This run uses the ASAP7 PDK with modified .lib files. The gates' delay, capacitance and power values were changed, so the results differ from those of the original ASAP7. The other PDK files (.lef, .gds, wire RC) are unchanged.

## src/rtl/uart_pkg.sv

```systemverilog
// uart_pkg: shared FSM state encoding and frame constants for the UART blocks.
package uart_pkg;
  typedef enum logic [1:0] {IDLE = 2'b00, START = 2'b01, DATA = 2'b10, STOP = 2'b11} uart_state_t;
  localparam int UART_DATA_BITS = 8;
  localparam int UART_FRAME_BITS = 10;
  localparam int UART_CLKS_PER_BIT = 8;
endpackage

```

## src/rtl/uart_baud_cnt.sv

```systemverilog
// uart_baud_cnt: bit-period cycle counter; tick marks the last cycle of each period.
module uart_baud_cnt #(
  parameter int CLKS_PER_BIT = 8
) (
  input  logic clk,
  input  logic reset,
  input  logic clr,
  output logic tick
);
  localparam int W = $clog2(CLKS_PER_BIT);
  logic [W-1:0] cnt;
  assign tick = cnt == W'(CLKS_PER_BIT - 1);
  always_ff @(posedge clk or posedge reset)
    if (reset) cnt <= '0;
    else cnt <= (clr || tick) ? '0 : cnt + W'(1);
endmodule

```

## src/rtl/uart_tx.sv

```systemverilog
// uart_tx: 8N1 serial transmitter with registered tx and busy outputs.
module uart_tx
  import uart_pkg::*;
#(
  parameter int CLKS_PER_BIT = UART_CLKS_PER_BIT
) (
  input  logic       clk,
  input  logic       reset,
  input  logic [7:0] in,
  input  logic       load,
  output logic       tx,
  output logic       busy
);
  uart_state_t state, state_n;
  logic [7:0] shift, shift_n;
  logic [2:0] idx, idx_n;
  logic tick, tx_n, busy_n;
  uart_baud_cnt #(.CLKS_PER_BIT(CLKS_PER_BIT)) u_baud (
    .clk(clk),
    .reset(reset),
    .clr(state == IDLE),
    .tick(tick)
  );
  always_ff @(posedge clk or posedge reset)
    if (reset) begin
      state <= IDLE;
      shift <= '0;
      idx   <= '0;
      tx    <= 1'b1;
      busy  <= 1'b0;
    end else begin
      state <= state_n;
      shift <= shift_n;
      idx   <= idx_n;
      tx    <= tx_n;
      busy  <= busy_n;
    end
  always_comb begin
    state_n = state;
    shift_n = shift;
    idx_n   = idx;
    case (state)
      IDLE: if (load) begin
        state_n = START;
        shift_n = in;
      end
      START: begin
        idx_n = '0;
        if (tick) state_n = DATA;
      end
      DATA: if (tick) begin
        shift_n = shift >> 1;
        idx_n   = idx + 3'd1;
        if (idx == 3'(UART_DATA_BITS - 1)) state_n = STOP;
      end
      STOP: if (tick) state_n = IDLE;
    endcase
  end
  // Outputs are precomputed from the next state so tx comes straight from a flop.
  always_comb begin
    tx_n   = state_n == START ? 1'b0 : state_n == DATA ? shift_n[0] : 1'b1;
    busy_n = state_n != IDLE;
  end
endmodule
```

## config.mk

```make
export PLATFORM = asap7
export DESIGN_NAME = uart_tx
export DESIGN_NICKNAME = d
export VERILOG_FILES = /design/src/rtl/uart_pkg.sv /design/src/rtl/uart_baud_cnt.sv /design/src/rtl/uart_tx.sv
export SDC_FILE = /design/constraint.sdc
export NUM_CORES = 1
export LEC_CHECK = 0
export BC_NLDM_LIB_FILES = /design/modified/asap7sc7p5t_AO_RVT_FF_nldm_211120.lib /design/modified/asap7sc7p5t_INVBUF_RVT_FF_nldm_220122.lib /design/modified/asap7sc7p5t_OA_RVT_FF_nldm_211120.lib /design/modified/asap7sc7p5t_SIMPLE_RVT_FF_nldm_211120.lib /design/modified/asap7sc7p5t_SEQ_RVT_FF_nldm_220123.lib
export BUFFER_PORTS_ARGS = -buffer_cell BUFx3_ASAP7_75t_R
export CORE_MARGIN = 1
export CORE_UTILIZATION = 51
export CORNER = BC
export DETAILED_ROUTE_END_ITERATION = 6
export HOLD_SLACK_MARGIN = 15.0
export PLACE_DENSITY = 0.82
export SLEW_MARGIN = 5
export SYNTH_ARGS = -nofsm -noshare
export SYNTH_HDL_FRONTEND = slang
export SYNTH_SLANG_ARGS = --single-unit
```

## constraint.sdc

```tcl
# times in ps, capacitances in fF
create_clock -name clk -period 270 [get_ports clk]
set_clock_uncertainty 5 [all_clocks]
set_input_delay 27 -clock clk [delete_from_list [all_inputs] [get_ports clk]]
set_output_delay 27 -clock clk [all_outputs]
set_load 1 [all_outputs]
```

## asap7_excerpts/config.mk

```make
# Some lines of asap7/config.mk
# A value set with ?= is a default, which the design's own settings replace.
export DONT_USE_CELLS          = *x1p*_ASAP7* *xp*_ASAP7*
export DONT_USE_CELLS          += SDF* ICG*
export PLACE_DENSITY ?= 0.60
export MIN_ROUTING_LAYER       ?= M2
export MIN_CLK_ROUTING_LAYER   ?= M4
export MAX_ROUTING_LAYER       ?= M7
```

## asap7_excerpts/tech.lef

```lef
# Some lines of asap7/lef/asap7_tech_1x_201209.lef
LAYER M2
  TYPE ROUTING ;
  DIRECTION HORIZONTAL ;
  WIDTH 0.018 ;
  PITCH 0.045 0.036 ;
END M2
LAYER M3
  TYPE ROUTING ;
  DIRECTION VERTICAL ;
  PITCH 0.036 ;
  WIDTH 0.018 ;
END M3
LAYER M4
  TYPE ROUTING ;
  DIRECTION HORIZONTAL ;
  PITCH 0.048 ;
  WIDTH 0.024 ;
END M4
LAYER M5
  TYPE ROUTING ;
  DIRECTION VERTICAL ;
  PITCH 0.048 ;
  WIDTH 0.024 ;
END M5
LAYER M6
  TYPE ROUTING ;
  DIRECTION HORIZONTAL ;
  PITCH 0.064 ;
  WIDTH 0.032 ;
END M6
LAYER M7
  TYPE ROUTING ;
  DIRECTION VERTICAL ;
  PITCH 0.064 ;
  WIDTH 0.032 ;
  TYPE ROUTING ;
  DIRECTION VERTICAL ;
END M7
# Some lines of asap7/lef/asap7sc7p5t_28_R_1x_220121a.lef
SITE asap7sc7p5t
  CLASS CORE ;
  SIZE 0.054 BY 0.270 ;
END asap7sc7p5t
```

## asap7_excerpts/setRC.tcl

```tcl
# Some lines of asap7/setRC.tcl
# Resistance in kohm and capacitance in fF, per um of wire. Final timing uses extracted values instead.
set_layer_rc -layer M2 -resistance 4.62311E-02 -capacitance 1.84542E-01
set_layer_rc -layer M3 -resistance 3.63251E-02 -capacitance 1.53955E-01
set_layer_rc -layer M4 -resistance 2.03083E-02 -capacitance 1.89434E-01
set_layer_rc -layer M5 -resistance 1.93005E-02 -capacitance 1.71593E-01
set_layer_rc -layer M6 -resistance 1.18619E-02 -capacitance 1.76146E-01
set_layer_rc -layer M7 -resistance 1.25311E-02 -capacitance 1.47030E-01
set_wire_rc -signal -resistance 3.23151E-02 -capacitance 1.73323E-01
set_wire_rc -clock -resistance 5.13971E-02 -capacitance 1.44549E-01
```

## asap7_excerpts/modified/cells.lib

```liberty
/* modified .lib: these are not the original PDK's values */
/* An excerpt, not the whole library; the values are the modified ones that the flow read. Cells:
   for some kinds of gate, the type with the most instances after synthesis (run 1). Some cells of
   the worst setup path after synthesis (run 1) are included. Delay tables are given for some arcs
   of that path, cut to the rows and columns near its slews and loads. Further tables are examples,
   with their first few index points only. Units and nominal conditions, the same in each file, are
   given once. Everything else is left out. */
/* /design/modified/asap7sc7p5t_AO_RVT_FF_nldm_211120.lib (modified) */
library (asap7sc7p5t_AO_RVT_FF_nldm_211120) {
  delay_model : table_lookup;
  capacitive_load_unit (1,ff);
  leakage_power_unit : "1pW";
  time_unit : "1ps";
  voltage_unit : "1V";
  nom_voltage : 0.77;
  lu_table_template (delay_template_7x7_x1) {
    variable_1 : input_net_transition;
    variable_2 : total_output_net_capacitance;
  }
  power_lut_template (power_template_7x7_x1) {
    variable_1 : input_transition_time;
    variable_2 : total_output_net_capacitance;
  }
  cell (AO221x1_ASAP7_75t_R) {
    area : 0.1458;
    leakage_power () {
      value : 34.159;
    }
    pin (Y) {
      direction : output;
      function : "(A1 * A2) + (B1 * B2) + (C)";
      max_capacitance : 46.08;
      timing () {
        related_pin : "A1";
        timing_sense : positive_unate;
        timing_type : combinational;
        cell_rise (delay_template_7x7_x1) {
          index_1 ("5, 10, 20");
          index_2 ("0.72, 1.44, 2.88");
          values ( \
            "11.7383, 13.2447, 15.8334", \
            "12.5275, 14.0359, 16.6323", \
            "14.3174, 15.82, 18.4075" \
          );
        }
      }
      internal_power () {
        related_pin : "C";
        when : "(!A1 * !A2 * !B1 * !B2)";
        rise_power (power_template_7x7_x1) {
          index_1 ("5, 10");
          index_2 ("0.72, 1.44, 2.88");
          values ( \
            "0.170945, 0.177792, 0.1854", \
            "0.16593, 0.172457, 0.178444" \
          );
        }
      }
    }
    pin (A1) {
      direction : input;
      capacitance : 0.61879;
    }
    pin (A2) {
      direction : input;
      capacitance : 0.57845;
    }
    pin (B1) {
      direction : input;
      capacitance : 0.673113;
    }
    pin (B2) {
      direction : input;
      capacitance : 0.634351;
    }
    pin (C) {
      direction : input;
      capacitance : 0.630606;
    }
  }
}
/* /design/modified/asap7sc7p5t_INVBUF_RVT_FF_nldm_220122.lib (modified) */
library (asap7sc7p5t_INVBUF_RVT_FF_nldm_211120) {
  lu_table_template (delay_template_7x7_x1) {
    variable_1 : input_net_transition;
    variable_2 : total_output_net_capacitance;
  }
  cell (BUFx3_ASAP7_75t_R) {
    area : 0.08748;
    leakage_power () {
      value : 58.7093;
    }
    pin (Y) {
      direction : output;
      function : "A";
      max_capacitance : 92.16;
      timing () {
        related_pin : "A";
        timing_sense : positive_unate;
        timing_type : combinational;
        cell_rise (delay_template_7x7_x1) {
          index_1 ("5, 10, 20");
          index_2 ("1.44, 2.88");
          values ( \
            "7.65541, 8.75866", \
            "8.66435, 9.75322", \
            "10.4448, 11.5467" \
          );
        }
      }
    }
    pin (A) {
      direction : input;
      capacitance : 0.853021;
    }
  }
  cell (INVx1_ASAP7_75t_R) {
    area : 0.04374;
    leakage_power () {
      value : 15.0035;
    }
    pin (Y) {
      direction : output;
      function : "!A";
      max_capacitance : 46.08;
      timing () {
        related_pin : "A";
        timing_sense : negative_unate;
        timing_type : combinational;
        cell_rise (delay_template_7x7_x1) {
          index_1 ("5, 10");
          index_2 ("0.72, 1.44, 2.88");
          values ( \
            "3.55216, 4.90282, 7.54763", \
            "4.56302, 6.05296, 8.68586" \
          );
        }
      }
    }
    pin (A) {
      direction : input;
      capacitance : 0.642693;
    }
  }
}
/* /design/modified/asap7sc7p5t_OA_RVT_FF_nldm_211120.lib (modified) */
library (asap7sc7p5t_OA_RVT_FF_nldm_211120) {
  lu_table_template (delay_template_7x7_x1) {
    variable_1 : input_net_transition;
    variable_2 : total_output_net_capacitance;
  }
  cell (OA31x2_ASAP7_75t_R) {
    area : 0.2187;
    leakage_power () {
      value : 93.2185;
    }
    pin (Y) {
      direction : output;
      function : "(A1 * B1) + (A2 * B1) + (A3 * B1)";
      max_capacitance : 92.16;
      timing () {
        related_pin : "A1";
        timing_sense : positive_unate;
        timing_type : combinational;
        cell_rise (delay_template_7x7_x1) {
          index_1 ("5, 10, 20");
          index_2 ("1.44, 2.88");
          values ( \
            "12.4201, 14.0667", \
            "13.2015, 14.854", \
            "14.9475, 16.592" \
          );
        }
      }
    }
    pin (A1) {
      direction : input;
      capacitance : 0.96709;
    }
    pin (A2) {
      direction : input;
      capacitance : 0.971354;
    }
    pin (A3) {
      direction : input;
      capacitance : 1.1471;
    }
    pin (B1) {
      direction : input;
      capacitance : 0.550602;
    }
  }
}
/* /design/modified/asap7sc7p5t_SIMPLE_RVT_FF_nldm_211120.lib (modified) */
library (asap7sc7p5t_SIMPLE_RVT_FF_nldm_250407) {
  lu_table_template (delay_template_7x7) {
    variable_1 : input_net_transition;
    variable_2 : total_output_net_capacitance;
  }
  power_lut_template (power_template_7x7) {
    variable_1 : input_transition_time;
    variable_2 : total_output_net_capacitance;
  }
  cell (AND2x2_ASAP7_75t_R) {
    area : 0.08748;
    cell_leakage_power : 48.4364;
    leakage_power () {
      value : 48.4364;
    }
    pin (Y) {
      direction : output;
      function : "(A * B)";
      max_capacitance : 92.16;
      internal_power () {
        related_pin : "B";
        rise_power (power_template_7x7) {
          index_1 ("5, 10, 20");
          index_2 ("1.44, 2.88, 5.76");
          values ( \
            "0.744941, 0.769818, 0.793762", \
            "0.733677, 0.755421, 0.781788", \
            "0.719501, 0.732951, 0.761193" \
          );
        }
      }
    }
    pin (A) {
      direction : input;
      capacitance : 0.508974;
    }
    pin (B) {
      direction : input;
      capacitance : 0.51931;
    }
  }
  cell (AND3x1_ASAP7_75t_R) {
    area : 0.08748;
    pin (Y) {
      direction : output;
      function : "(A * B * C)";
      max_capacitance : 46.08;
      timing () {
        related_pin : "B";
        timing_sense : positive_unate;
        timing_type : combinational;
        cell_fall (delay_template_7x7) {
          index_1 ("5, 10, 20");
          index_2 ("0.72, 1.44");
          values ( \
            "7.70023, 9.06578", \
            "8.87124, 10.24", \
            "10.7665, 12.1693" \
          );
        }
      }
    }
    pin (A) {
      direction : input;
      capacitance : 0.58799;
    }
    pin (B) {
      direction : input;
      capacitance : 0.551202;
    }
    pin (C) {
      direction : input;
      capacitance : 0.580875;
    }
  }
  cell (NAND2x1_ASAP7_75t_R) {
    area : 0.08748;
    cell_leakage_power : 44.5439;
    leakage_power () {
      value : 44.5439;
    }
    pin (Y) {
      direction : output;
      function : "(!A) + (!B)";
      max_capacitance : 46.08;
      timing () {
        related_pin : "A";
        timing_sense : negative_unate;
        timing_type : combinational;
        cell_rise (delay_template_7x7) {
          index_1 ("5, 10, 20");
          index_2 ("0.72, 1.44, 2.88");
          values ( \
            "8.37534, 10.5378, 14.7412", \
            "10.1455, 12.3209, 16.5529", \
            "13.2778, 15.8662, 20.2651" \
          );
        }
      }
    }
    pin (A) {
      direction : input;
      capacitance : 1.17609;
    }
    pin (B) {
      direction : input;
      capacitance : 1.1778;
    }
  }
  cell (NOR2x1_ASAP7_75t_R) {
    area : 0.08748;
    cell_leakage_power : 25.2301;
    leakage_power () {
      value : 25.2301;
    }
    pin (Y) {
      direction : output;
      function : "(!A * !B)";
      max_capacitance : 46.08;
      timing () {
        related_pin : "A";
        timing_sense : negative_unate;
        timing_type : combinational;
        cell_rise (delay_template_7x7) {
          index_1 ("5, 10");
          index_2 ("0.72, 1.44");
          values ( \
            "6.17799, 7.89804", \
            "7.28769, 9.06264" \
          );
        }
      }
    }
    pin (A) {
      direction : input;
      capacitance : 1.26375;
    }
    pin (B) {
      direction : input;
      capacitance : 1.28086;
    }
  }
  cell (OR2x2_ASAP7_75t_R) {
    area : 0.08748;
    cell_leakage_power : 75.8273;
    leakage_power () {
      value : 75.8273;
    }
    pin (Y) {
      direction : output;
      function : "(A) + (B)";
      max_capacitance : 92.16;
      timing () {
        related_pin : "B";
        timing_sense : positive_unate;
        timing_type : combinational;
        cell_fall (delay_template_7x7) {
          index_1 ("5, 10, 20");
          index_2 ("1.44, 2.88");
          values ( \
            "17.6853, 20.3528", \
            "19.3101, 21.9824", \
            "22.6119, 25.2693" \
          );
        }
      }
    }
    pin (A) {
      direction : input;
      capacitance : 0.505225;
    }
    pin (B) {
      direction : input;
      capacitance : 0.503397;
    }
  }
  cell (OR3x2_ASAP7_75t_R) {
    area : 0.10206;
    pin (Y) {
      direction : output;
      function : "(A) + (B) + (C)";
      max_capacitance : 92.16;
      timing () {
        related_pin : "C";
        timing_sense : positive_unate;
        timing_type : combinational;
        cell_fall (delay_template_7x7) {
          index_1 ("5, 10, 20, 40, 80");
          index_2 ("2.88, 5.76");
          values ( \
            "29.8137, 34.9538", \
            "30.784, 35.9228", \
            "32.632, 37.7784", \
            "35.9205, 41.1402", \
            "41.0447, 46.3997" \
          );
        }
      }
    }
    pin (A) {
      direction : input;
      capacitance : 0.576022;
    }
    pin (B) {
      direction : input;
      capacitance : 0.539558;
    }
    pin (C) {
      direction : input;
      capacitance : 0.566199;
    }
  }
  cell (TIEHIx1_ASAP7_75t_R) {
    area : 0.04374;
    cell_leakage_power : 0.570798;
    leakage_power () {
      value : 0.570798;
    }
    pin (H) {
      direction : output;
      function : "1";
    }
  }
  cell (XNOR2x2_ASAP7_75t_R) {
    area : 0.16038;
    cell_leakage_power : 94.1626;
    leakage_power () {
      value : 94.1626;
    }
    pin (Y) {
      direction : output;
      function : "(A * B) + (!A * !B)";
      max_capacitance : 92.16;
      timing () {
        related_pin : "A";
        timing_sense : non_unate;
        timing_type : combinational;
        cell_rise (delay_template_7x7) {
          index_1 ("5, 10, 20");
          index_2 ("1.44, 2.88");
          values ( \
            "20.1132, 22.3126", \
            "21.234, 23.4386", \
            "23.1955, 25.3973" \
          );
        }
      }
    }
    pin (A) {
      direction : input;
      capacitance : 1.158;
    }
    pin (B) {
      direction : input;
      capacitance : 1.08534;
    }
  }
}
/* /design/modified/asap7sc7p5t_SEQ_RVT_FF_nldm_220123.lib (modified) */
library (asap7sc7p5t_SEQ_RVT_FF_nldm_220123) {
  lu_table_template (delay_template_7x7) {
    variable_1 : input_net_transition;
    variable_2 : total_output_net_capacitance;
  }
  power_lut_template (passive_power_template_7x1) {
    variable_1 : input_transition_time;
  }
  cell (DFFASRHQNx1_ASAP7_75t_R) {
    area : 0.37908;
    leakage_power () {
      value : 81.9885;
    }
    pin (QN) {
      direction : output;
      function : "IQN";
      max_capacitance : 46.08;
      timing () {
        related_pin : "CLK";
        timing_sense : non_unate;
        timing_type : rising_edge;
        cell_fall (delay_template_7x7) {
          index_1 ("5, 10, 20");
          index_2 ("2.88, 5.76, 11.52");
          values ( \
            "36.9377, 44.548, 56.8213", \
            "38.1527, 45.7607, 58.0335", \
            "40.3683, 47.9767, 60.2474" \
          );
        }
      }
    }
    pin (CLK) {
      direction : input;
      capacitance : 0.588688;
      internal_power () {
        when : "(!D * !RESETN * !SETN * !QN)";
        rise_power (passive_power_template_7x1) {
          index_1 ("5, 10, 20");
          values ( \
            "0.364605, 0.359329, 0.354219" \
          );
        }
      }
    }
    pin (D) {
      direction : input;
      capacitance : 0.729412;
    }
    pin (RESETN) {
      direction : input;
      capacitance : 0.939404;
    }
    pin (SETN) {
      direction : input;
      capacitance : 1.36242;
    }
    ff (IQN,IQNN) {
      clear : "!SETN";
      clocked_on : "CLK";
      next_state : "!D";
      preset : "!RESETN";
    }
  }
}
```

# results with the modified .lib
## After elaboration in Yosys (flattened, before gate mapping)

Index checks and enable logic that the tools add are counted.

- Word-level logic and storage cells: 39
- Input bits: 11
- Bits in registers: 18

- Muxes and demuxes: 14
- Add/subtract/negate cells: 2
- Equality and inequality tests: 9
- Reductions and logical operators: 7

Operator list:

| kind | number |
|---|---|
| two-way mux 8 bit | 2 |
| one-hot mux 8 bit (2 select lines) | 1 |
| two-way mux 2 bit | 5 |
| one-hot mux 2 bit (4 select lines) | 1 |
| adder 3 x 1 -> 3 bit (second input constant) | 2 |
| == test 2 bit (second input constant) | 3 |
| == test 3 bit (second input constant) | 2 |
| two-way mux 3 bit | 2 |
| one-hot mux 3 bit (2 select lines) | 1 |
| nonzero test 2 bit | 3 |
| == test 2 x 1 -> 1 bit (second input constant) | 2 |
| AND reduction 3 bit | 1 |
| logical NOT 2 bit | 1 |
| two-way mux 1 bit | 2 |
| != test 2 x 1 -> 1 bit (second input constant) | 1 |
| != test 2 bit (second input constant) | 1 |
| AND reduction 2 bit | 1 |
| logical OR 1 bit | 1 |

## Longest topological paths before layout

Gate-level depths: netlist (run 1).

- Word-level depth: 7
- Depth in mapped cells: 6
- Gate-level depth less buffers: 4

## Hierarchy

A second synthesis (run 1) with hierarchy kept.

- Cell total of the unflattened synthesis: 95
- Area, all modules: 13.603 um^2

Modules (own cells, without submodules):

| module | sequential area each (um^2) | cells an instance | times used | area an instance (um^2) |
|---|---|---|---|---|
| uart_tx | 5.686 | 82 | 1 | 11.649 |
| uart_baud_cnt | 1.137 | 13 | 1 | 1.954 |

## Worst setup path before layout (run 1)

Ideal clock, no wire load.

- Path kind: register to register
- Start: reg u_baud.cnt[0]
- End: reg idx[0]
- Data required time: 260.8 ps
- Library setup time: 4.2 ps
- Data arrival time: 138.9 ps
- Path slack: 121.9 ps
- Cell stages (with the launch flop): 5
- Path through: DFFASRHQNx1 > OR3x2 > OR3x2 > AND3x1 > OR2x2

- Word-level cells in the longest chain between the ends: 3

Ends and longest elaborated chain:

| element | line | source |
|---|---|---|
| from (decl) | uart_baud_cnt.sv:11 | `logic [W-1:0] cnt;` |
| from (signal assigned) | uart_baud_cnt.sv:15 | `else cnt <= (clr \|\| tick) ? '0 : cnt + W'(1);` |
| == test 3 bit | uart_baud_cnt.sv:12 | `assign tick = cnt == W'(CLKS_PER_BIT - 1);` |
| != test 2 x 1 -> 1 bit (no line) | -- |  |
| AND reduction 2 bit (no line) | -- |  |
| to (signal assigned) | uart_tx.sv:34 | `idx <= idx_n;` |
| to (decl) | uart_tx.sv:16 | `logic [2:0] idx, idx_n;` |

Every way passes these cells.
A chain may end at the register's enable or synchronous reset.

## Worst setup path after layout (run 1)

Ends and elaborated chain as after synthesis.

## Use of the excerpt's cells after synthesis (run 1)

Cells by type:

| cell | number | total area (um^2) |
|---|---|---|
| DFFASRHQNx1 | 18 | 6.823 |
| INVx1 | 15 | 0.656 |
| AND2x2 | 9 | 0.787 |
| AO221x1 | 7 | 1.021 |
| AND3x1 | 5 | 0.437 |
| NOR2x1 | 5 | 0.437 |
| NAND2x1 | 4 | 0.350 |
| OR2x2 | 3 | 0.262 |
| OA31x2 | 2 | 0.437 |
| OR3x2 | 2 | 0.204 |
| BUFx3 | 2 | 0.175 |
| XNOR2x2 | 1 | 0.160 |
| TIEHIx1 | 1 | 0.044 |
| types not in the excerpt (14) | 20 | 2.391 |
| total | 94 | 14.186 |

## Worst setup path after synthesis (run 1), arc by arc

Ideal clock, no wire load.

- Path kind: register to register
- Launch clock arrival: 0.0 ps

Arcs:

| cell | timing arc | transitions | slew at the input (ps) | fanout | load (fF) | cell delay (ps) |
|---|---|---|---|---|---|---|
| DFFASRHQNx1 | CLK -> QN | rise -> fall | 0.0 | 6 | 5.62 | 43.0 |
| OR3x2 | C -> Y | fall -> fall | 31.5 | 4 | 3.27 | 35.2 |
| OR3x2 | C -> Y | fall -> fall | 16.5 | 5 | 4.30 | 34.5 |
| AND3x1 | B -> Y | fall -> fall | 19.1 | 1 | 0.50 | 10.2 |
| OR2x2 | B -> Y | fall -> fall | 3.8 | 1 | 0.73 | 16.0 |

- Data arrival time: 138.9 ps
- Data required time: 260.8 ps
- Path slack: 121.9 ps

# results with the modified .lib
==> results by group, run 1 <==
Setup path
  • CP top delay family: simple AND/OR/NAND/NOR gates
  • Required time of the worst setup path: 285 ps
  • Cell repeated most along the worst path: OR3x2
  • R2r startpoint: u_baud.cnt[0]
  • R2R depth: 4
  • Crit path cell chain: OR3x2 -> OR3x2 -> AND3x1 -> OR2x2
  • Critical Path Sink Type: register
  • Setup Crit Path Kind: register to register
  • Crit. path cell count: 4
  • CP max-delay cell: DFFASRHQNx1
  • Crit Path Max Fanout: 6
  • Max incr delay on CP: 48 ps
  • Startpoint types: register
  • RR Endpoint: idx[0]
  • Worst path arrival time: 173 ps
  • Bufs and invs on worst path: 0
  • Setup slack on the worst flop-to-flop path: 112 ps

Synthesis
  • Share of Yosys cell area claimed by the top area cell type: 48.10%
  • Distinct cell type count after synthesis: 27
  • Syn Inst Count: 94
  • Synthesis Warnings: 1
  • Post-synth top flop: DFFASRHQNx1
  • Count leader, synth: DFFASRHQNx1
  • Yosys top cell by area: DFFASRHQNx1
  • Synth Cell Area: 14.19 um2
  • Yosys reg bits: 18
  • Seq/Total Area, Yosys: 48.10%
  • Async S/R FF share, synth: 100.0%
  • Synth cell count leaders: DFFASRHQNx1, INVx1, AND2x2, AO221x1, AO21x1
  • Largest cells by area after synthesis: DFFASRHQNx1, AO221x1, AND2x2
  • Synth Area per Inst: 0.1509 um2

CTS
  • Htree depth: 1
  • Clock-pin slew on the worst setup and hold paths: 18 ps
  • Max clock buf depth: 2
  • Clock network latency to the later pin of the worst-skew pair: 23 ps
  • CTS tree: built
  • Cts repair resizes: 0
  • Root Buffer: BUFx2
  • Total CTS buffers: 3
  • Sinks on Clock Net: 18

Global routing
  • Total congestion overflow: 0
  • Number of global-route vias before repair: about 1000
  • GRT M4 Usage: 1.462%
  • M2 Use GR: ~12%
  • Global-route wire length before repair: 418 um
  • Gr busiest metal: M3
  • M3 Use GR: approximately 14%
  • Largest net degree at the start of global routing: 19
  • GRT Overall Usage: approximately 6.3%

Final layout
  • Layout cell share with drive strength beyond 1: 36.57%
  • Multi-input logic area: 6.342 um2
  • Area Growth Syn to Fin: 26.62%
  • # nets final: 146
  • Register area: between 6 and 7 um2
  • # fillers: 147
  • Antenna diodes: 0

STA
  • Max-slew violations: 0
  • Max Clk Rate: 6.319 GHz
  • TNS Setup: 0 ps
  • Final hold violation count: 0
  • Final hold slack: between 15 and 20 ps
  • Period minus WS final: 158.2 ps
  • Slew headroom: 72.45%
  • Final setup margin: 111.8 ps
  • Final Setup Violations: 0
  • RSZ-0062 raised after global routing: no
  • Worst Max-Slew Pin Slew: 88.15 ps
  • Post-route clock period utilization: between 50 and 60%

Route
  • Pre-Repair DR Iteration Count: 2
  • Total Wirelength: 242 um
  • WL per Instance: 1.407 um
  • Post-route antenna net violation count: 0
  • DRT iter0 DRCs: 21
  • Residual DRC count: 0
  • Via count: 996
  • Post-DR vias/cell: 5.791

Power and ir drop
  • Final Power: between 500 and 600 uW
  • Worst VDD drop: 9.637 mV
  • Lkg Pwr: between 0.004 and 0.005 uW
  • Power Dens Cells: ~28000 nW/um2

Placed design
  • Post-DP HPWL: 172 um
  • Worst slack at placement: 114.6 ps
  • Gpl congestion: about 0.47
  • IO buf count: 12

Min path
  • Hold Crit Endpoint: state[0]
  • Min-Delay Path Class: input port to register
  • WHS Path Cells: 3
  • Hold_sp: load

Floorplanning
  • Initial Util: 52.79%
  • Die Y: 7.274 um
  • Core Region: 26.87 um2
  • Die W: roughly 7.3 um
  • DIE AREA: 52.91 um2
  • # IOs: 13
  • Row count: 19

Run
  • Max-cap check violation count: 0

Status
  • Outcome: finished, final reports clean
==> how the worst max path moves through the flow <==
stage	from	end	slack (ps)
2_1_floorplan	u_baud.cnt[0]	idx[0]	122
3_3_place_gp	state[0]	tx	117
3_5_place_dp	state[0]	tx	115
4_1_cts	state[0]	tx	114
5_1_grt	state[0]	tx	110
6_report	u_baud.cnt[0]	idx[0]	112
==> registers in the layout (all words and copies together) (netlist names) <==
name / cells
busy: 1
idx: 3
shift: 8
state: 2
tx: 1
u_baud.cnt: 3
==> metrics by stage <==
step           utilization [%]  std cells  cell area, um2
4_1_cts                  66.85        172           17.96
3_5_place_dp             62.67        158           16.84
2_1_floorplan                -        111           14.93
6_report                 66.85        172           17.96
3_3_place_gp             62.67        158           16.84
5_1_grt                  66.85        172           17.96
==> worst reg2reg max path, stage by stage, from the launching register on <==
cell and delay (ps):
DFFASRHQNx1 48, OR3x2 37, OR3x2 36, AND3x1 11, OR2x2 16
==> repair_timing <==
action                                 CTS  global route
setup buffers                            0             0
endpoints found under the hold margin    8             0
hold buffers                            10             0
setup endpoints to repair                0             0
==> logic make-up after synthesis <==
| group | Yosys count | share of synthesized area (%) |
|---|---|---|
| simple gates | 34 | 22.71 |
| compound gates | 20 | 19.73 |
| buf+inv | 19 | 6.886 |
| flops | 18 | 48.10 |
| xor+xnor | 2 | 2.261 |
| other cells | 1 | 0.3083 |
==> power breakdown <==
part	switching, uW	internal (uW)	leakage [uW]	total [uW]
Clock	36.5	35.0	0.000127	71.5
Sequential	49.3	167	0.000881	217
Combinational	83.5	138	0.00305	222
Total	169	341	0.00405	510
==> routing by layer <==
metal,routed length (um),vias up
M1,-,379
M2,77,543
M3,135,58
M4,18,16
M5,10,0
M6,0,0
M7,0,-
==> cells in the final DEF (no fill, tap or decap) <==
cell type and n:
AND2x2 9, AND3x1 5, AND4x1 1, AND5x1 1, AO211x2 2, AO21x1 6, AO221x1 7, AO22x1 1
BUFx2 13, BUFx3 12, BUFx8 1, DFFASRHQNx1 18, INVx1 15, INVx3 1, NAND2x1 4, NAND3x1 1
NOR2x1 5, NOR3x1 1, OA21x2 1, OA31x2 2, OAI21x1 1, OR2x2 3, OR3x1 1, OR3x2 2
OR4x2 1, TIEHIx1 18, XNOR2x2 1, XOR2x2 1
==> final cells by class <==
type | instances | share of cell area [%]
sequential | 18 | 37.99
multi-input combinational | 56 | 35.31
timing repair buffer | 22 | 9.903
tap | 38 | 6.169
tie | 18 | 4.383
inverter | 16 | 4.058
clock buffer | 4 | 2.192
(Power assumes the default switching activity.)
==> run 2, diff against run 1 <==
Settings changed: PLACE_DENSITY 0.82 to 0.85.
Clock period 270 ps to 130 ps, I/O delays scaled along.
# results with the modified .lib
==> run 2 against run 1 <==
  * The flow now finishes with violations (negative setup slack)
  * Largest power group unchanged
  * Critical path depth stayed put
  * Global-route usage rose by 0.87 points
  * Power is 120% higher
  * Clock power up 47%
  * Highest routed layer unchanged
  * Critical endpoint unchanged
==> results by group, run 2 (same netlist as run 1, synthesis figures left out) <==
Status
  • Outcome: complete, but fails checks
  • Violated checks: negative setup slack

Global routing
  • Number of global-route vias before repair: 1162 (+17%)
  • Total congestion overflow: 0 (unchanged)
  • Global-route wire length before repair: 482 um (+15%)
  • Largest net degree at the start of global routing: 14 (-5)
  • GRT Overall Usage: 7.165% (+0.87 points)

Min path
  • Hold Crit Endpoint: shift[1]
  • Hold_sp: in[1]
  • WHS Path Cells: 5 (+2)
  • Min-Delay Path Class: input port to register

Setup path
  • Startpoint types: register
  • Crit Path Max Fanout: 5 (-1)
  • Required time of the worst setup path: 145 ps (-140 ps)
  • R2r startpoint: u_baud.cnt[2]
  • Cell repeated most along the worst path: OR3x2
  • RR Endpoint: idx[0]
  • Max incr delay on CP: 41 ps (-8 ps)
  • Bufs and invs on worst path: 0 (unchanged)
  • Setup Crit Path Kind: register to register
  • CP max-delay cell: DFFASRHQNx1
  • R2R depth: 4 (unchanged)
  • Critical Path Sink Type: register
  • Worst path arrival time: 155 ps (-18 ps)
  • Setup slack on the worst flop-to-flop path: -10 ps (-122 ps)
  • CP top delay family: simple AND/OR/NAND/NOR gates
  • Crit path cell chain: OR3x2 -> OR3x2 -> AND3x1 -> OR2x2

Floorplanning
  • Row count: 19 (unchanged)
  • Initial Util: 52.79% (unchanged)
  • Die Y: 7.274 um (unchanged)
  • DIE AREA: 52.91 um2 (unchanged)
  • Die W: 7.274 um (unchanged)
  • # IOs: 13 (unchanged)
  • Core Region: 26.87 um2 (unchanged)

STA
  • Period minus WS final: 140.2 ps (-18.01 ps)
  • Max Clk Rate: 7.131 GHz (+13%)
  • Final Setup Violations: 6 (+6)
  • Post-route clock period utilization: 107.9% (+49 points)
  • Final hold slack: 15.30 ps (-0.5487 ps)
  • Worst Max-Slew Pin Slew: 28.94 ps (-59.21 ps)
  • Final setup margin: -10.24 ps (-122.0 ps)
  • Slew headroom: 90.96% (+19 points)
  • RSZ-0062 raised after global routing: yes
  • Max-slew violations: 0 (unchanged)
  • Final hold violation count: 0 (unchanged)

Route
  • Post-DR vias/cell: 5.507 (-4.9%)
  • WL per Instance: 1.324 um (-5.9%)
  • DRT iter0 DRCs: 43 (+100%)
  • Total Wirelength: 274 um (+13%)
  • Post-route antenna net violation count: 0 (unchanged)
  • Residual DRC count: 0 (unchanged)
  • Pre-Repair DR Iteration Count: 4 (+2)
  • Via count: 1140 (+14%)

Power and ir drop
  • Worst VDD drop: 22.31 mV (+130%)
  • Power Dens Cells: 55100 nW/um2 (+94%)
  • Lkg Pwr: 0.005094 uW (+26%)

CTS
  • Root Buffer: BUFx2
  • Total CTS buffers: 3 (unchanged)
  • Htree depth: 1 (unchanged)
  • Max clock buf depth: 2 (unchanged)
  • Clock-pin slew on the worst setup and hold paths: 17 ps (about the same)
  • Clock network latency to the later pin of the worst-skew pair: 23 ps (about the same)
  • Sinks on Clock Net: 18 (unchanged)
  • CTS tree: built

Placed design
  • IO buf count: 12 (unchanged)
  • Post-DP HPWL: 180.4 um (+4.9%)
  • Gpl congestion: 0.4652 (-1.3%)

Final layout
  • Most common cell after layout, fill and taps aside: BUFx2
  • Utilization after layout: 76.94% (+10 points)
  • Layout cell share with drive strength beyond 1: 49.70% (+13 points)
  • Largest registers: shift x8, idx x3, u_baud.cnt x3
  • # nets final: 182 (+25%)
  • Antenna diodes: 0 (unchanged)
  • Area Growth Syn to Fin: 45.74%
  • Biggest register: shift
  • Most frequent cells in the layout: BUFx2, BUFx3, DFFASRHQNx1, TIEHIx1, INVx1
  • Max FFs per register: 8 (unchanged)

Run
  • Max-cap check violation count: 0 (unchanged)
run 2: what timing repair did:
item | 4_1_cts | 5_1_grt
resized for setup | 0 | 0
endpoints found under the setup margin | 6 | 6
hold buffers | 31 | 1
pin swaps | 3 | 0
hold endpoints to repair | 28 | 1
gates cloned | 0 | 0
setup buffers | 1 | 1
run 2: worst max path at each step:
stage          slack (ps)       end  depth (start not counted)           from
2_1_floorplan         -18    idx[0]                          4  u_baud.cnt[0]
3_3_place_gp           -8    idx[0]                          4  u_baud.cnt[1]
5_1_grt               -11  shift[6]                          4  u_baud.cnt[2]
3_5_place_dp          -11    idx[0]                          4  u_baud.cnt[1]
4_1_cts               -11    idx[0]                          4  u_baud.cnt[2]
6_report              -10    idx[0]                          4  u_baud.cnt[2]
run 2: metal layers:
layer / GRT usage, % / vias to the layer above / wire [um]
M1: - / 450 / -
M2: 14.97 / 624 / 102
M3: 15.47 / 55 / 142
M4: 2.193 / 11 / 21
M5: 2.243 / 0 / 9
M6: 0 / 0 / 0
M7: 0 / - / 0
run 2: layout make-up:
| class | count | area (um2) |
|---|---|---|
| fill | 133 | 6.197 |
| timing repair buffer | 58 | 4.666 |
| tap | 38 | 1.108 |
| inverter | 16 | 0.7290 |
| clock buffer | 3 | 0.2187 |
| sequential | 18 | 6.823 |
| multi-input combinational | 56 | 6.342 |
| tie | 18 | 0.7873 |
run 2: power by group:
part	total, uW	switching, uW	internal (uW)
logic	639	256	383
registers	395	47.6	347
clock network	105	70.0	35.1
total	1140	374	765
run 2: worst min-delay path, stage by stage:
cell	delay, ps
BUFx2	7
BUFx3	7
BUFx2	8
AND2x2	9
AO221x1	9
run 2: metrics by stage:
step	area [um2]	std cells	setup WS [ps]	setup TNS [ps]	power, uW
2_1_floorplan	14.93	111	-17.68	-79.95	858.2
3_3_place_gp	17.95	170	-7.818	-28.61	970.7
3_5_place_dp	17.95	170	-10.83	-42.47	980.4
4_1_cts	20.51	205	-11.07	-46.68	1123
5_1_grt	20.67	207	-10.75	-45.81	1170
6_report	20.67	207	-10.24	-43.79	1139
==> run 3, diff against run 2 <==
Settings changed: ABC_AREA from default to 1.
# results with the modified .lib
==> run 3 against run 2 <==
  * The run now ends clean
  * Setup slack improved by 15 ps
  * Non-clock buffer count decreased by 6
  * Design area decreased by 3.9%
  * Worst hold slack improved by 1.1 ps
  * Combinational power decreased by 93%
  * Clock power about the same
  * Final cell count decreased by 0.97%
  * Count of clock-buffer cells in the layout unchanged
  * Area after synthesis unchanged
  * Core utilization decreased by 3.0 points
  * Via count decreased by 3.2%
  * Critical path type unchanged
  * Critical endpoint is now shift[4]
  * Highest routed layer unchanged
==> results by group, run 3 <==
Power and ir drop
  • Pint: 205.3 uW (-73%)
  • Switching Share: 30.07% (-2.7 points)
  • Lkg Pwr: 0.005360 uW (+5.2%)
  • Combinational power share: 15.5% (-41 points)
  • Switching Power: 88.27 uW (-76%)
  • Clk pwr share: 35.6% (+26 points)
  • Reg power frac: 48.9% (+14 points)
  • Worst VDD drop: 8.492 mV (-62%)
  • Power Dens Cells: 14780 nW/um2 (-73%)

Setup path
  • CP max-delay cell: DFFASRHQNx1
  • CP top delay family: flip-flops
  • Required time of the worst setup path: 137 ps (-8 ps)
  • Setup slack on the worst flop-to-flop path: 5 ps (+15 ps)
  • Crit Path Max Fanout: 9 (+4)
  • R2R depth: 5 (+1)
  • RR Endpoint: shift[4]
  • Crit path cell chain: AND3x2 -> AOI21x1 -> INVx4 -> OAI22x1 -> AO21x2
  • Bufs and invs on worst path: 1 (+1)
  • Startpoint types: register
  • Critical Path Sink Type: register
  • Max incr delay on CP: 48 ps (+7 ps)
  • R2r startpoint: state[0]
  • Worst path arrival time: 132 ps (-23 ps)
  • Setup Crit Path Kind: register to register

Final layout
  • Largest registers: shift x8, idx x3, u_baud.cnt x3
  • # fillers: 123 (-7.5%)
  • # nets final: 180 (-1.1%)
  • Most frequent cells in the layout: BUFx2, INVx1, DFFASRHQNx1, TIEHIx1, BUFx3
  • Antenna diodes: 0 (unchanged)
  • Most common cell after layout, fill and taps aside: BUFx2
  • Layout cell share with drive strength beyond 1: 47.31% (-2.4 points)
  • Fin cells: 205 (-0.97%)
  • Biggest register: shift
  • Max FFs per register: 8 (unchanged)
  • Area Growth Syn to Fin: 39.98%

Route
  • WL per Instance: 1.302 um (-1.6%)
  • Via count: 1104 (-3.2%)
  • Pre-Repair DR Iteration Count: 3 (-1)
  • Post-DR vias/cell: 5.385 (-2.2%)
  • DRT iter0 DRCs: 25 (-42%)
  • Post-route antenna net violation count: 0 (unchanged)
  • Residual DRC count: 0 (unchanged)
  • Total Wirelength: 267 um (-2.6%)

CTS
  • Root Buffer: BUFx2
  • CTS tree: built
  • Post-CTS Setup Inserts: 0 (-1)
  • Htree depth: 1 (unchanged)
  • Sinks on Clock Net: 18 (unchanged)
  • Cts repair resizes: 0 (unchanged)
  • Max clock buf depth: 2 (unchanged)
  • Clock network latency to the later pin of the worst-skew pair: 22 ps (about the same)
  • Clock-pin slew on the worst setup and hold paths: 16 ps (about the same)
  • Total CTS buffers: 3 (unchanged)

Synthesis
  • Share of Yosys cell area claimed by the top area cell type: 48.10% (unchanged)
  • Async S/R FF share, synth: 100.0% (unchanged)
  • Post-synth top flop: DFFASRHQNx1
  • Yosys reg bits: 18 (unchanged)
  • Distinct cell type count after synthesis: 27 (unchanged)
  • Count leader, synth: INVx1
  • Largest cells by area after synthesis: DFFASRHQNx1, INVx1, AND3x1
  • Yosys top cell by area: DFFASRHQNx1
  • Synth cell count leaders: INVx1, DFFASRHQNx1, AND3x1, AO21x1, AOI21x1
  • Syn Inst Count: 98 (+4.3%)
  • Synth Cell Area: 14.19 um2 (unchanged)
  • Seq/Total Area, Yosys: 48.10% (unchanged)
  • Synthesis Warnings: 1 (unchanged)
  • Synth Area per Inst: 0.1448 um2 (-4.1%)

Min path
  • Hold_sp: in[6]
  • WHS Path Cells: 5 (unchanged)
  • Hold Crit Endpoint: shift[6]
  • Min-Delay Path Class: input port to register

Floorplanning
  • DIE AREA: 52.91 um2 (unchanged)
  • Core Region: 26.87 um2 (unchanged)
  • Die Y: 7.274 um (unchanged)
  • # IOs: 13 (unchanged)
  • Initial Util: 52.79% (unchanged)
  • Row count: 19 (unchanged)
  • Die W: 7.274 um (unchanged)

Global routing
  • Total congestion overflow: 0 (unchanged)
  • GRT Overall Usage: 6.958% (-0.21 points)
  • Largest net degree at the start of global routing: 11 (-3)
  • Global-route wire length before repair: 463 um (-3.9%)
  • Number of global-route vias before repair: 1096 (-5.7%)

STA
  • Post-route clock period utilization: 96.14% (-12 points)
  • TNS Setup: 0 ps (+43.79 ps)
  • Max Clk Rate: 8.001 GHz (+12%)
  • Final Setup Violations: 0 (-6)
  • RSZ-0062 raised after global routing: no
  • Max-slew violations: 0 (unchanged)
  • Slew headroom: 88.38% (-2.6 points)
  • Final hold violation count: 0 (unchanged)
  • Worst Max-Slew Pin Slew: 37.19 ps (+8.250 ps)
  • Period minus WS final: 125.0 ps (-15.26 ps)

Status
  • Outcome: finished, final reports clean

Placed design
  • IO buf count: 12 (unchanged)
  • Cells after DPL: 167 (-1.8%)
  • Post-DP HPWL: 177.8 um (-1.4%)
  • Gpl congestion: 0.4927 (+5.9%)

Run
  • Max-cap check violation count: 0 (unchanged)
## run 3: cell count changes in the layout (fill, tap and decap cells not counted), sizes merged, moves of 4 or more
cell	previous run	this run
AND2	9	3
AND3	5	9
AO21	6	11
AO221	7	1
AOI21	0	5
BUF	61	55
INV	16	27
OAI22	0	4
## run 3: area by class of cell
cell class	instances	area, um2	share of cell area, %
Timing Repair Buffer	52	4.039	20.34
Tap cell	38	1.108	5.580
Sequential cell	18	6.823	34.36
Clock buffer	3	0.2187	1.101
Inverter	27	1.414	7.122
Tie cell	18	0.7873	3.965
Multi-Input combinational cell	49	5.468	27.53
## run 3: power by group through the flow
stage	clock [uW]	combinational (uW)	sequential [uW]
CTS	106	44.7	144
global route	110	47.2	143
global placement	0	21.6	148
finish	104	45.5	144
floorplan	0	10.0	148
detailed placement	0	21.8	148
## run 3: how the worst max path moves through the flow
stage	start	to	slack (ps)	cells after the start
after global routing	u_baud.cnt[1]	shift[0]	2	8
after floorplan	state[1]	busy	10	6
after detailed placement	state[1]	busy	11	6
after global placement	state[1]	busy	13	6
after CTS	u_baud.cnt[1]	shift[0]	7	8
final	state[0]	shift[4]	5	5
## run 3: stage by stage
stage | hold slack [ps] | total power (uW) | setup WS (ps) | util, % | cell area (um2)
after floorplan | 8.316 | 157.6 | 10.17 | - | 14.93
after detailed placement | 15.64 | 169.3 | 11.15 | 63.59 | 17.09
after global placement | 15.67 | 169.1 | 12.64 | 63.59 | 17.09
after CTS | 15.39 | 294.1 | 7.491 | 73.90 | 19.86
after global routing | 15.23 | 301.1 | 1.899 | 73.90 | 19.86
final | 16.39 | 293.6 | 5.019 | 73.90 | 19.86
## run 3: cells by family (layout without fill, tap and decap cells)
kind of cell              Yosys count  after routing  share of synthesized area (%)
and+or+nand+nor                    17             17                          11.92
AOI/OAI and AO/OA                  30             30                          24.36
xor gates and xnor gates            2              2                          2.261
other                               1             18                         0.3083
buffers and inverters              30             82                          13.05
DFF                                18             18                          48.10
## run 3: worst register-to-register path, delay by kind of cell, from the launching register on
kind	cells	stage delay (ps)
buffers and inverters	1	8
DFF	1	48
AOI/OAI and AO/OA	3	32
and+or+nand+nor	1	22
## run 3: what timing repair did
| action | 4_1_cts | 5_1_grt |
|---|---|---|
| hold buffers | 35 | 0 |
| hold endpoints to repair | 28 | 0 |
| endpoints found under the setup margin | 0 | 0 |
## run 3: layer usage
layer  routed length [um]  vias up  track usage (%)  share of wire (%)
M5                      7        0            1.827                2.6
M7                      0        -                0                  0
M2                     95      592            14.42                 36
M3                    145       64            15.91                 54
M4                     19       13            1.462                7.1
M6                      0        0                0                  0
M1                      -      435                -                  -
